==> config.mk <==
export PLATFORM = asap7
export DESIGN_NAME = interval_timer_sched
export DESIGN_NICKNAME = d
export VERILOG_FILES = /design/src/rtl/interval_timer_sched.sv
export SDC_FILE = /design/constraint.sdc
export NUM_CORES = 1
export LEC_CHECK = 0
export ABC_AREA = 1
export ABC_CLOCK_PERIOD_IN_PS = 510
export BUFFER_PORTS_ARGS = -buffer_cell BUFx2_ASAP7_75t_R
export CAP_MARGIN = 30
export CELL_PAD_IN_SITES_DETAIL_PLACEMENT = 1
export CELL_PAD_IN_SITES_GLOBAL_PLACEMENT = 2
export CORE_ASPECT_RATIO = 2
export CORE_MARGIN = 1.5
export CORE_UTILIZATION = 35
export CORNER = WC
export DETAILED_ROUTE_END_ITERATION = 7
export PLACE_DENSITY = 0.8
export SLEW_MARGIN = 10
export SYNTH_ARGS = -nofsm -noshare
export SYNTH_HDL_FRONTEND = slang
export SYNTH_SLANG_ARGS = --single-unit
==> constraint.sdc <==
# times in ps, capacitances in fF
create_clock -name i_clk -period 510 [get_ports i_clk]
set_input_delay 127.5 -clock i_clk [delete_from_list [all_inputs] [get_ports i_clk]]
set_output_delay 127.5 -clock i_clk [all_outputs]
set_load 3 [all_outputs]
==> src/rtl/interval_timer_sched.sv <==
// interval_timer_sched
// Round-robin owner of one shared down-counter. A winning requester has
// its delay loaded and counted down to zero. It then gets a one-cycle
// done pulse, and the grant rotates past it. All outputs are registered.
module interval_timer_sched #(
    parameter int P_NUM_REQ = 4,
    parameter int P_COUNT_W = 16
) (
    input  logic                           i_clk,
    input  logic                           i_reset_n,
    input  logic [P_NUM_REQ-1:0]           i_req,
    input  logic [P_NUM_REQ*P_COUNT_W-1:0] i_load,
    output logic [P_NUM_REQ-1:0]           o_grant,
    output logic [P_NUM_REQ-1:0]           o_done,
    output logic                           o_busy,
    output logic [P_COUNT_W-1:0]           o_count
);

    localparam int P_PTR_W = (P_NUM_REQ > 1) ? $clog2(P_NUM_REQ) : 1;

    typedef enum logic [1:0] {
        IDLE = 2'd0,
        RUN  = 2'd1,
        DONE = 2'd2
    } state_t;

    state_t               state_q, state_next;
    logic [P_PTR_W-1:0]   ptr_q, ptr_next;
    logic [P_PTR_W-1:0]   winner_q, winner_next;
    logic [P_NUM_REQ-1:0] grant_next, done_next;
    logic [P_COUNT_W-1:0] count_next;

    logic                 arb_found;
    logic [P_PTR_W-1:0]   arb_idx;
    logic [P_NUM_REQ-1:0] arb_onehot;
    logic [P_COUNT_W-1:0] arb_load;
    logic [P_PTR_W-1:0]   winner_inc;
    int                   cand;

    // Scan requests starting at the rotating pointer, wrapping past the top index.
    always_comb begin
        arb_found  = 1'b0;
        arb_idx    = '0;
        arb_onehot = '0;
        arb_load   = '0;
        cand       = 0;
        for (int i = 0; i < P_NUM_REQ; i++) begin
            cand = int'(ptr_q) + i;
            if (cand >= P_NUM_REQ) begin
                cand = cand - P_NUM_REQ;
            end
            if (!arb_found && i_req[cand]) begin
                arb_found        = 1'b1;
                arb_idx          = P_PTR_W'(cand);
                arb_onehot[cand] = 1'b1;
                arb_load         = i_load[cand*P_COUNT_W +: P_COUNT_W];
            end
        end
    end

    // Pointer position just after the current owner, used whenever a grant ends.
    always_comb begin
        if (winner_q == P_PTR_W'(P_NUM_REQ - 1)) begin
            winner_inc = '0;
        end else begin
            winner_inc = winner_q + P_PTR_W'(1);
        end
    end

    // Next-state and next-output decisions for the IDLE/RUN/DONE sequence.
    always_comb begin
        state_next  = state_q;
        ptr_next    = ptr_q;
        winner_next = winner_q;
        grant_next  = o_grant;
        done_next   = '0;
        count_next  = o_count;
        case (state_q)
            IDLE: begin
                if (arb_found) begin
                    state_next  = RUN;
                    winner_next = arb_idx;
                    grant_next  = arb_onehot;
                    count_next  = arb_load;
                end
            end
            RUN: begin
                // An owner dropping its request abandons the delay without a pulse.
                if ((i_req & o_grant) == '0) begin
                    state_next = IDLE;
                    grant_next = '0;
                    ptr_next   = winner_inc;
                end else if (o_count != '0) begin
                    count_next = o_count - P_COUNT_W'(1);
                end else begin
                    done_next  = o_grant;
                    state_next = DONE;
                end
            end
            DONE: begin
                state_next = IDLE;
                grant_next = '0;
                ptr_next   = winner_inc;
            end
            default: begin
                state_next = IDLE;
                grant_next = '0;
            end
        endcase
    end

    // State and output registers; reset abandons any grant in progress.
    always_ff @(posedge i_clk) begin
        if (!i_reset_n) begin
            state_q  <= IDLE;
            ptr_q    <= '0;
            winner_q <= '0;
            o_grant  <= '0;
            o_done   <= '0;
            o_count  <= '0;
        end else begin
            state_q  <= state_next;
            ptr_q    <= ptr_next;
            winner_q <= winner_next;
            o_grant  <= grant_next;
            o_done   <= done_next;
            o_count  <= count_next;
        end
    end

    assign o_busy = (state_q != IDLE);

endmodule

==> flow_summary.toml, run 1 <==
[status]
status = "finished, final reports clean"

[logic_synthesis]
ys.flop_type = "DFFHQNx1"
async_flop_share_pct = 0
syn_inst = 686
ys_warn_count = 1
seq_area_frac_synth_pct = 12.4
synth_area_per_cell_um2 = 0.103
ys_ff_latch = 30
synth_top_area_share_pct = 13.0
yosys.area.top_type = "NAND2x1"
synth_nets = 756
yosysUniqueCellTypes = 28
synth_area_leaders = "NAND2x1 13%, OAI21x1 13%, DFFHQNx1 12%"
syn_area_um2 = 70.4

[timing]
drv_slew = 0
skew_ps = 4.94
finalSetupViolCount = 0
setup_tns_ps = 0
fmax_mhz = 1980
fin_crit_sh_pct = 98.9
tightestPinTransition_ps = 228
timing.hold.ws_ps = 94.5
relSlewSlack_pct = 28.9
hold_viol_final = 0
period_minus_slack_ps = 504

[cts]
cts.clk_slew.worst_paths_ps = 33
htree_levels = 2
cts.sinks = 30
clock_latency_ps = 81
cts_hold_buf = 0
cts-root-buf = "BUFx4"
cts_buffers = 5
clock_path_buffers = 2
cts_tree = "done"

[detailed_routing]
wl_um = 1940
drt_iter0_drc = 70
drc_errors = 0
dr_total_vias = 5957
post_drt_wl_per_cell_um = 2.07
avgViaCountPerCell = 6.38
first_pass_iters = 5
ant_nets = 0

[critical_path]
cp_num_buf_inv = 3
slowest_stage = "DFFHQNx3"
path_cells = "BUFx6f -> BUFx2 -> BUFx12f -> AND2x4 -> AO21x1 -> NAND2x1 -> OAI21x1 -> AOI21x1 -> NAND2x1 -> OAI21x1 -> AOI21x1"
critical_path_peak_fanout = 49
startpoint_type = "register"
endpoint_kind = "register"
critPathMaxStageDelay_ps = 131
required_ps = 586
path_class = "reg -> reg"
cp_top_family = "compound AO/OA/AOI/OAI gates"
cp.arrival_ps = 580

[final_layout]
fin_area_um2 = 83.4
antenna-diode-count = 0
syn_to_final_growth_pct = 18.4
drive_gt1_share_pct = 35.0
utilization_pct = 42.3
fin_nets = 857

[placement]
place_area_um2 = 81.1
gp_congestion = 0.555
numPortBuffers = 94
post-dp-hpwl_um = 1620

[floorplanning]
dieArea_um2 = 300
fp.dieW_um = 13.0
start_util_pct = 35.8
row_count = 73
io_pins = 95
core_area_um2 = 197
die_h_um = 23.1

[min_path]
hold_path.class = "in -> reg"

[pwr]
p_leak_nw = 923
peakVddDrop_v = 0.00348
powerDensity_nw_per_um2 = 10600
finalPower_w = 0.000881

[grt]
grt.overflow.total = 0
grt_max_degree = 56
grt_pass1_wl_um = 3100
first_global_vias = 6187
grtUsageTotal_pct = 8.05

[flow_run]
max_cap_violations = 0
-- cells in the final DEF, fill, tap and decap left out, drive strengths merged, types with 2 or more instances in the layout --
| cell | count |
|---|---|
| NOR3 | 4 |
| OAI22 | 3 |
| BUF | 147 |
| AO21 | 82 |
| OR3 | 8 |
| AND2 | 69 |
| OA21 | 36 |
| OR2 | 2 |
| DFFHQN | 30 |
| NAND2 | 105 |
| NOR2 | 70 |
| OAI21 | 78 |
| AOI21 | 60 |
| AND3 | 3 |
| INV | 64 |
| XOR2 | 4 |
| AO22 | 3 |
| NAND3 | 17 |
-- cells in the mapped netlist, types with 4 or more instances --
cell type  number
INVx1          56
NOR2x1         67
AO21x1         82
OA21x2         36
DFFHQNx1       30
NOR3x1          4
BUFx2          38
NAND3x1        17
AOI21x1        60
NAND2x1       105
AND2x2         69
OAI21x1        78
XOR2x2          4
BUFx3           5
OR3x1           8
-- sequential cells by signal (all words and copies together) (netlist names) --
register	flops
o_count	16
o_done	4
o_grant	4
ptr_q	2
state_q	2
winner_q	2
-- cells by family after synthesis --
logic type	Yosys count	synth area share (%)
AOI/OAI and AO/OA	263	39.7
and+or+nand+nor	279	37.1
xor gates and xnor gates	5	1.14
DFF	30	12.4
buffers and inverters	109	9.65
-- where the power goes --
group          internal (W)  switching [W]  total (W)
clock network     0.0000273      0.0000212  0.0000485
logic              0.000288       0.000426   0.000715
registers         0.0000938      0.0000229   0.000117
-- per-stage QoR --
step,worst slack (ps),cells
after floorplan,20.7,686
after global placement,1.27,918
after detailed placement,-8.45,918
after CTS,-0.312,930
after global routing,-2.14,934
final,5.82,934
-- cell type report --
class / instances / area, µm²
clock buffer: 7 / 0.919
clock inverter: 1 / 0.0729
fill: 1447 / 114
inverter: 62 / 2.93
multi-input combinational: 547 / 55.2
sequential: 30 / 8.79
tap: 146 / 4.26
timing repair buffer: 140 / 11.1
timing repair inverter: 1 / 0.0729
-- layer usage --
layer / wire length (µm) / track usage (%)
M2: 651 / 14.7
M3: 1130 / 19.7
M4: 100 / 1.74
M5: 53 / 2.01
M6: 0 / 0
M7: 0 / 0
-- what timing repair did --
action / in CTS / in global routing
cloned: 1 / 0
setup endpoints to repair: 16 / 19
setup buffers: 3 / 4
pin swaps: 1 / 4
resized for setup: 8 / 11
-- tightest hold or removal path: cells and delay by family --
family	cells	cell delay [ps]
AO/OA/AOI/OAI	1	18
buffers and inverters	2	52
-- worst paths after layout --
check	cells after the start	start	slack (ps)	end
max reg2reg	11	ptr_q[0]	6	o_count[5]
max	11	ptr_q[0]	6	o_count[5]
min reg2reg	1	winner_q[0]	103	ptr_q[0]
min	3	i_reset_n	95	o_count[10]
Note: power is estimated with default switching activity, not from simulation.
==> inputs of run 2 (changes only) <==
--- a/config.mk
+++ b/config.mk
@@ -5,7 +5,6 @@
 export SDC_FILE = /design/constraint.sdc
 export NUM_CORES = 1
 export LEC_CHECK = 0
-export ABC_AREA = 1
 export ABC_CLOCK_PERIOD_IN_PS = 510
 export BUFFER_PORTS_ARGS = -buffer_cell BUFx2_ASAP7_75t_R
 export CAP_MARGIN = 30
@@ -13,10 +12,10 @@
 export CELL_PAD_IN_SITES_GLOBAL_PLACEMENT = 2
 export CORE_ASPECT_RATIO = 2
 export CORE_MARGIN = 1.5
-export CORE_UTILIZATION = 35
+export CORE_UTILIZATION = 34
 export CORNER = WC
 export DETAILED_ROUTE_END_ITERATION = 7
-export PLACE_DENSITY = 0.8
+export PLACE_DENSITY = 0.79
 export SLEW_MARGIN = 10
 export SYNTH_ARGS = -nofsm -noshare
 export SYNTH_HDL_FRONTEND = slang
==> run 2 against run 1 <==
Against the previous run: core utilization fell by 0.22 points; largest cell class unchanged; design area fell by 14%; flip-flop and latch count did not move; wire length fell by 13%; sequential power fell by 35%; global-route usage fell by 0.51 points; first-iteration DRC count rose by 130%; non-clock buffer count rose by 6; clock skew barely moved.
==> flow_summary.toml, run 2 <==
[grt]
grtUsageTotal_pct = 7.54
grt_pass1_wl_um = 2620
grt.overflow.total = 0
grt_max_degree = 39
first_global_vias = 5339

[logic_synthesis]
yosys-top-cells-count = "88 x AO21x1, 62 x AND2x2, 49 x INVx1"
synth_area_per_cell_um2 = 0.107
ys_ff_latch = 30
async_flop_share_pct = 0
yosys.area.top_type = "DFFHQNx1"
ys.flop_type = "DFFHQNx1"
syn_area_um2 = 59.0
ys_warn_count = 1
synth.most_common_cell = "AO21x1"
syn_inst = 551
synth_nets = 621
synth_top_area_share_pct = 14.8
seq_area_frac_synth_pct = 14.8
yosysUniqueCellTypes = 34
synth_area_leaders = "DFFHQNx1 15%, AO21x1 13%, AO221x1 11%"

[final_layout]
fin_area_um2 = 71.8
drive_gt1_share_pct = 47.1
fill_cells = 1241
syn_to_final_growth_pct = 21.7
top_regs = "o_count x16, o_done x4, o_grant x4"
fin_nets = 719
most-common-layout-cells = "123 x BUFx2, 88 x AO21x1, 62 x AND2x2"
antenna-diode-count = 0
layout_commonest_cell = "BUFx2"
top_register = "o_count"
largest_register_ff_count = 16

[critical_path]
startpoint_type = "register"
required_ps = 570
slowest_stage = "DFFHQNx3"
path_class = "reg -> reg"
cp_top_family = "compound AO/OA/AOI/OAI gates"
cp.arrival_ps = 557
critical_path_peak_fanout = 18
cp_num_buf_inv = 3
path_cells = "BUFx6f -> INVx3 -> AO21x1 -> AO21x1 -> BUFx6f -> AO221x1 -> AO21x1 -> AO21x1 -> AO31x2"
endpoint_kind = "register"
crit_top_cell = "AO21x1"
critPathMaxStageDelay_ps = 109

[pwr]
p_leak_nw = 802
finalPower_w = 0.000329
peakVddDrop_v = 0.00127
powerDensity_nw_per_um2 = 4580

[floorplanning]
fp.dieW_um = 12.3
start_util_pct = 34.6
dieArea_um2 = 266
die_h_um = 21.6
core_area_um2 = 171
io_pins = 95
row_count = 68

[cts]
clock_path_buffers = 2
cts_hold_buf = 0
cts.clk_slew.worst_paths_ps = 31
cts-root-buf = "BUFx4"
htree_levels = 2
cts.sinks = 30
cts_buffers = 5
clock_latency_ps = 80
cts_tree = "done"

[detailed_routing]
post_drt_wl_per_cell_um = 2.14
drt_iter0_drc = 158
dr_total_vias = 5382
wl_um = 1690
avgViaCountPerCell = 6.85
ant_nets = 0
first_pass_iters = 4
drc_errors = 0

[placement]
numPortBuffers = 94
post-dp-hpwl_um = 1410
place_area_um2 = 70.7
gp_congestion = 0.544

[status]
status = "finished, final reports clean"

[timing]
finalSetupViolCount = 0
fmax_mhz = 2010
rsz0062_at_grt = "no"
fin_crit_sh_pct = 97.4
period_minus_slack_ps = 497
relSlewSlack_pct = 51.1
hold_viol_final = 0
drv_slew = 0
tightestPinTransition_ps = 156
skew_ps = 4.94

[flow_run]
max_cap_violations = 0

[min_path]
hold_path.class = "reg -> reg"
## run 2: logic make-up (layout without fill, tap and decap cells)
family,after synthesis,count (layout),synth area share [%]
flip-flops,30,30,14.8
AO/OA/AOI/OAI,246,246,47.8
AND/OR/NAND/NOR,162,162,24.7
XOR/XNOR,7,7,1.90
buffers and inverters,106,205,10.8
## run 2: metal layers
| layer | vias up | GRT usage, % | wire length [µm] |
|---|---|---|---|
| M7 | - | 0 | 0 |
| M2 | 2885 | 14.4 | 593 |
| M1 | 2185 | - | - |
| M6 | 0 | 0 | 0 |
| M3 | 253 | 17.7 | 911 |
| M5 | 0 | 2.66 | 81 |
| M4 | 59 | 1.28 | 98 |
## run 2: where the power goes
part,internal (W),total (W),switching (W)
logic,0.000108,0.000210,0.000101
registers,0.0000678,0.0000756,0.00000768
clock network,0.0000245,0.0000434,0.0000190
total,0.000201,0.000329,0.000127
## run 2: per-stage QoR
stage	setup TNS [ps]	cells	util [%]	setup slack [ps]	hold WS [ps]
finish	0	786	42.1	13.2	79.1
global route	0	786	42.1	0.739	82.2
CTS	0	786	42.1	18.1	79.6
detailed placement	-16.4	777	41.5	-2.64	79.1
global placement	-0.340	777	41.5	-0.340	78.5
floorplan	0	551	-	12.1	77.3
## run 2: worst paths after layout
kind	start	endpoint	slack, ps	cells past startpoint
worst max register to register	ptr_q[0]	o_count[3]	13	9
worst max-delay path	ptr_q[0]	o_count[3]	13	9
worst min register to register	o_grant[2]	o_done[2]	79	1
worst min-delay path	o_grant[2]	o_done[2]	79	1
## run 2: cell type report
type	instances	area, µm²	share of cell area, %
Clock buffer	8	0.904	1.26
Inverter	51	2.29	3.19
Multi-Input combinational cell	415	43.9	61.1
Sequential cell	30	8.81	12.3
Tap cell	136	3.97	5.52
Timing Repair Buffer	146	12.0	16.7
## run 2: worst reg2reg max path: stages, from the launching register on
cell and delay, ps:
DFFHQNx3 109, BUFx6f 45, INVx3 39, AO21x1 35, AO21x1 58, BUFx6f 53
AO221x1 52, AO21x1 29, AO21x1 27, AO31x2 32
## run 2: repair_timing
item | 4_1_cts | 5_1_grt
hold endpoints to repair | 0 | 0
setup buffers | 1 | 0
resized for setup | 0 | 1
endpoints found under the setup margin | 1 | 3
==> inputs of run 3 (changes only) <==
--- a/config.mk
+++ b/config.mk
@@ -11,7 +11,6 @@
 export CELL_PAD_IN_SITES_DETAIL_PLACEMENT = 1
 export CELL_PAD_IN_SITES_GLOBAL_PLACEMENT = 2
 export CORE_ASPECT_RATIO = 2
-export CORE_MARGIN = 1.5
 export CORE_UTILIZATION = 34
 export CORNER = WC
 export DETAILED_ROUTE_END_ITERATION = 7
==> run 3 against run 2 <==
Against the previous run: count of clock-buffer cells in the layout stayed put; critical path depth stayed put; via count fell by 0.52%; design area shrank 0.59%; non-clock buffer count increased by 1; register-to-register slack lost 6 ps; sequential power about the same; highest routed layer unchanged.
==> flow_summary.toml, run 3 (same netlist as run 2, synthesis figures left out) <==
[timing]
setup_ws_ps = 7.27
rsz0062_at_grt = "yes"
drv_slew = 0
period_minus_slack_ps = 503
finalSetupViolCount = 0
fmax_mhz = 1990
relSlewSlack_pct = 52.0
tightestPinTransition_ps = 153
skew_ps = 5.89
hold_viol_final = 0
fin_crit_sh_pct = 98.6

[critical_path]
r2r_setup_slack_ps = 7
critical_path_peak_fanout = 14
cp_num_cells = 9
required_ps = 585
critPathMaxStageDelay_ps = 118
r2r-end = "o_count[0]"
slowest_stage = "DFFHQNx3"
ff2ff_path_depth = 9
path_cells = "BUFx3 -> AND2x2 -> AND2x2 -> OA21x2 -> AO21x1 -> BUFx2 -> AO22x1 -> OA22x2 -> AO22x1"
endpoint_kind = "register"
cp_top_family = "compound AO/OA/AOI/OAI gates"
path_class = "reg -> reg"
cp.arrival_ps = 578
startpoint_type = "register"
r2r-start = "ptr_q[0]"
cp_num_buf_inv = 2

[pwr]
p_comb_share_pct = 63.6
peakVddDrop_v = 0.00179
finalPower_w = 0.000327
powerDensity_nw_per_um2 = 4570
sw_frac_of_total_pct = 38.8
p_leak_nw = 785
seqPwrFrac_pct = 23.2
p_sw_w = 0.000127
pwr-share-clk_pct = 13.2
p_int_w = 0.000199

[floorplanning]
dieArea_um2 = 233
start_util_pct = 34.6
fp.dieW_um = 11.3
row_count = 68
io_pins = 95
die_h_um = 20.6
core_area_um2 = 171

[grt]
grt.overflow.total = 0
grtUsageTotal_pct = 8.56
first_global_vias = 5395
grt_max_degree = 50
grt_pass1_wl_um = 2590

[placement]
numPortBuffers = 94
dp.cells = 777
post-dp-hpwl_um = 1380
pre_cts_slack_ps = -4.80
gp_congestion = 0.531

[cts]
cts-root-buf = "BUFx4"
clock_latency_ps = 79
cts.clk_slew.worst_paths_ps = 31
cts_tree = "done"
cts.sinks = 30
clock_path_buffers = 2
htree_levels = 2
cts_buffers = 5

[detailed_routing]
top_layer_used = "M5"
dr_total_vias = 5354
post_drt_wl_per_cell_um = 2.09
m3WireLength_um = 940
drt-m2-wl_um = 544
drt_iter0_drc = 178
drc_errors = 0
dr_wl_m4_um = 86
first_pass_iters = 5
ant_nets = 0
wl_um = 1640
avgViaCountPerCell = 6.80

[final_layout]
layout_commonest_cell = "BUFx2"
utilization_pct = 41.9
drive_gt1_share_pct = 47.2
top_regs = "o_count x16, o_done x4, o_grant x4"
top_register = "o_count"
stdcell_count = 787
syn_to_final_growth_pct = 21.0
antenna-diode-count = 0
fin_nets = 720
largest_register_ff_count = 16
most-common-layout-cells = "129 x BUFx2, 88 x AO21x1, 62 x AND2x2"

[flow_run]
max_cap_violations = 0

[min_path]
min_path_cells = 1
hold_path.class = "reg -> reg"
hold_end = "o_done[3]"
hold_start = "o_grant[3]"

[status]
status = "finished, final reports clean"
==> run 3: changes by cell type in the layout (fill, tap and decap cells not counted), sizes merged <==
cell  delta
BUF      +1
==> run 3: power groups by stage <==
| stage | clock (W) | combinational, W | sequential [W] |
|---|---|---|---|
| finish | 0.0000430 | 0.000208 | 0.0000758 |
| CTS | 0.0000438 | 0.000208 | 0.0000757 |
| floorplan | 0 | 0.000166 | 0.0000777 |
| global placement | 0 | 0.000204 | 0.0000778 |
| global route | 0.0000454 | 0.000218 | 0.0000763 |
| detailed placement | 0 | 0.000207 | 0.0000781 |
==> run 3: layer usage <==
| layer | GRT usage (%) | vias to the layer above |
|---|---|---|
| M4 | 1.60 | 57 |
| M5 | 2.75 | 0 |
| M3 | 20.5 | 216 |
| M6 | 0 | 0 |
| M2 | 15.8 | 2894 |
| M1 | - | 2187 |
| M7 | 0 | - |
==> run 3: worst max-delay path by stage <==
stage | startpoint | end | slack, ps
final | ptr_q[0] | o_count[0] | 7
after global routing | ptr_q[0] | o_count[0] | -2
after CTS | ptr_q[0] | o_count[8] | 9
after detailed placement | i_req[2] | o_count[8] | -5
after global placement | ptr_q[0] | o_count[0] | -6
after floorplan | i_req[3] | o_count[9] | 12
==> run 3: metrics by stage <==
| stage | TNS [ps] | cell area, µm² | hold slack (ps) |
|---|---|---|---|
| after floorplan | 0 | 59.0 | 77.3 |
| after global placement | -12.4 | 70.3 | 78.5 |
| after detailed placement | -36.4 | 70.3 | 80.6 |
| after CTS | 0 | 71.3 | 77.8 |
| after global routing | -5.79 | 71.4 | 80.6 |
| final | 0 | 71.4 | 78.9 |
==> run 3: repair_timing <==
item / in CTS / in global routing
pin swaps: 0 / 0
gates resized for setup: 0 / 1
setup buffers: 2 / 0
hold buffers: 0 / 0
setup endpoints to repair: 9 / 6
==> run 3: layout make-up <==
cell class                 count  area, µm²
multi-input combinational    415       43.9
sequential                    30       8.79
timing repair buffer         147       11.6
inverter                      51       2.29
tap                          136       3.97
clock buffer                   8      0.904
fill                        1239       99.1
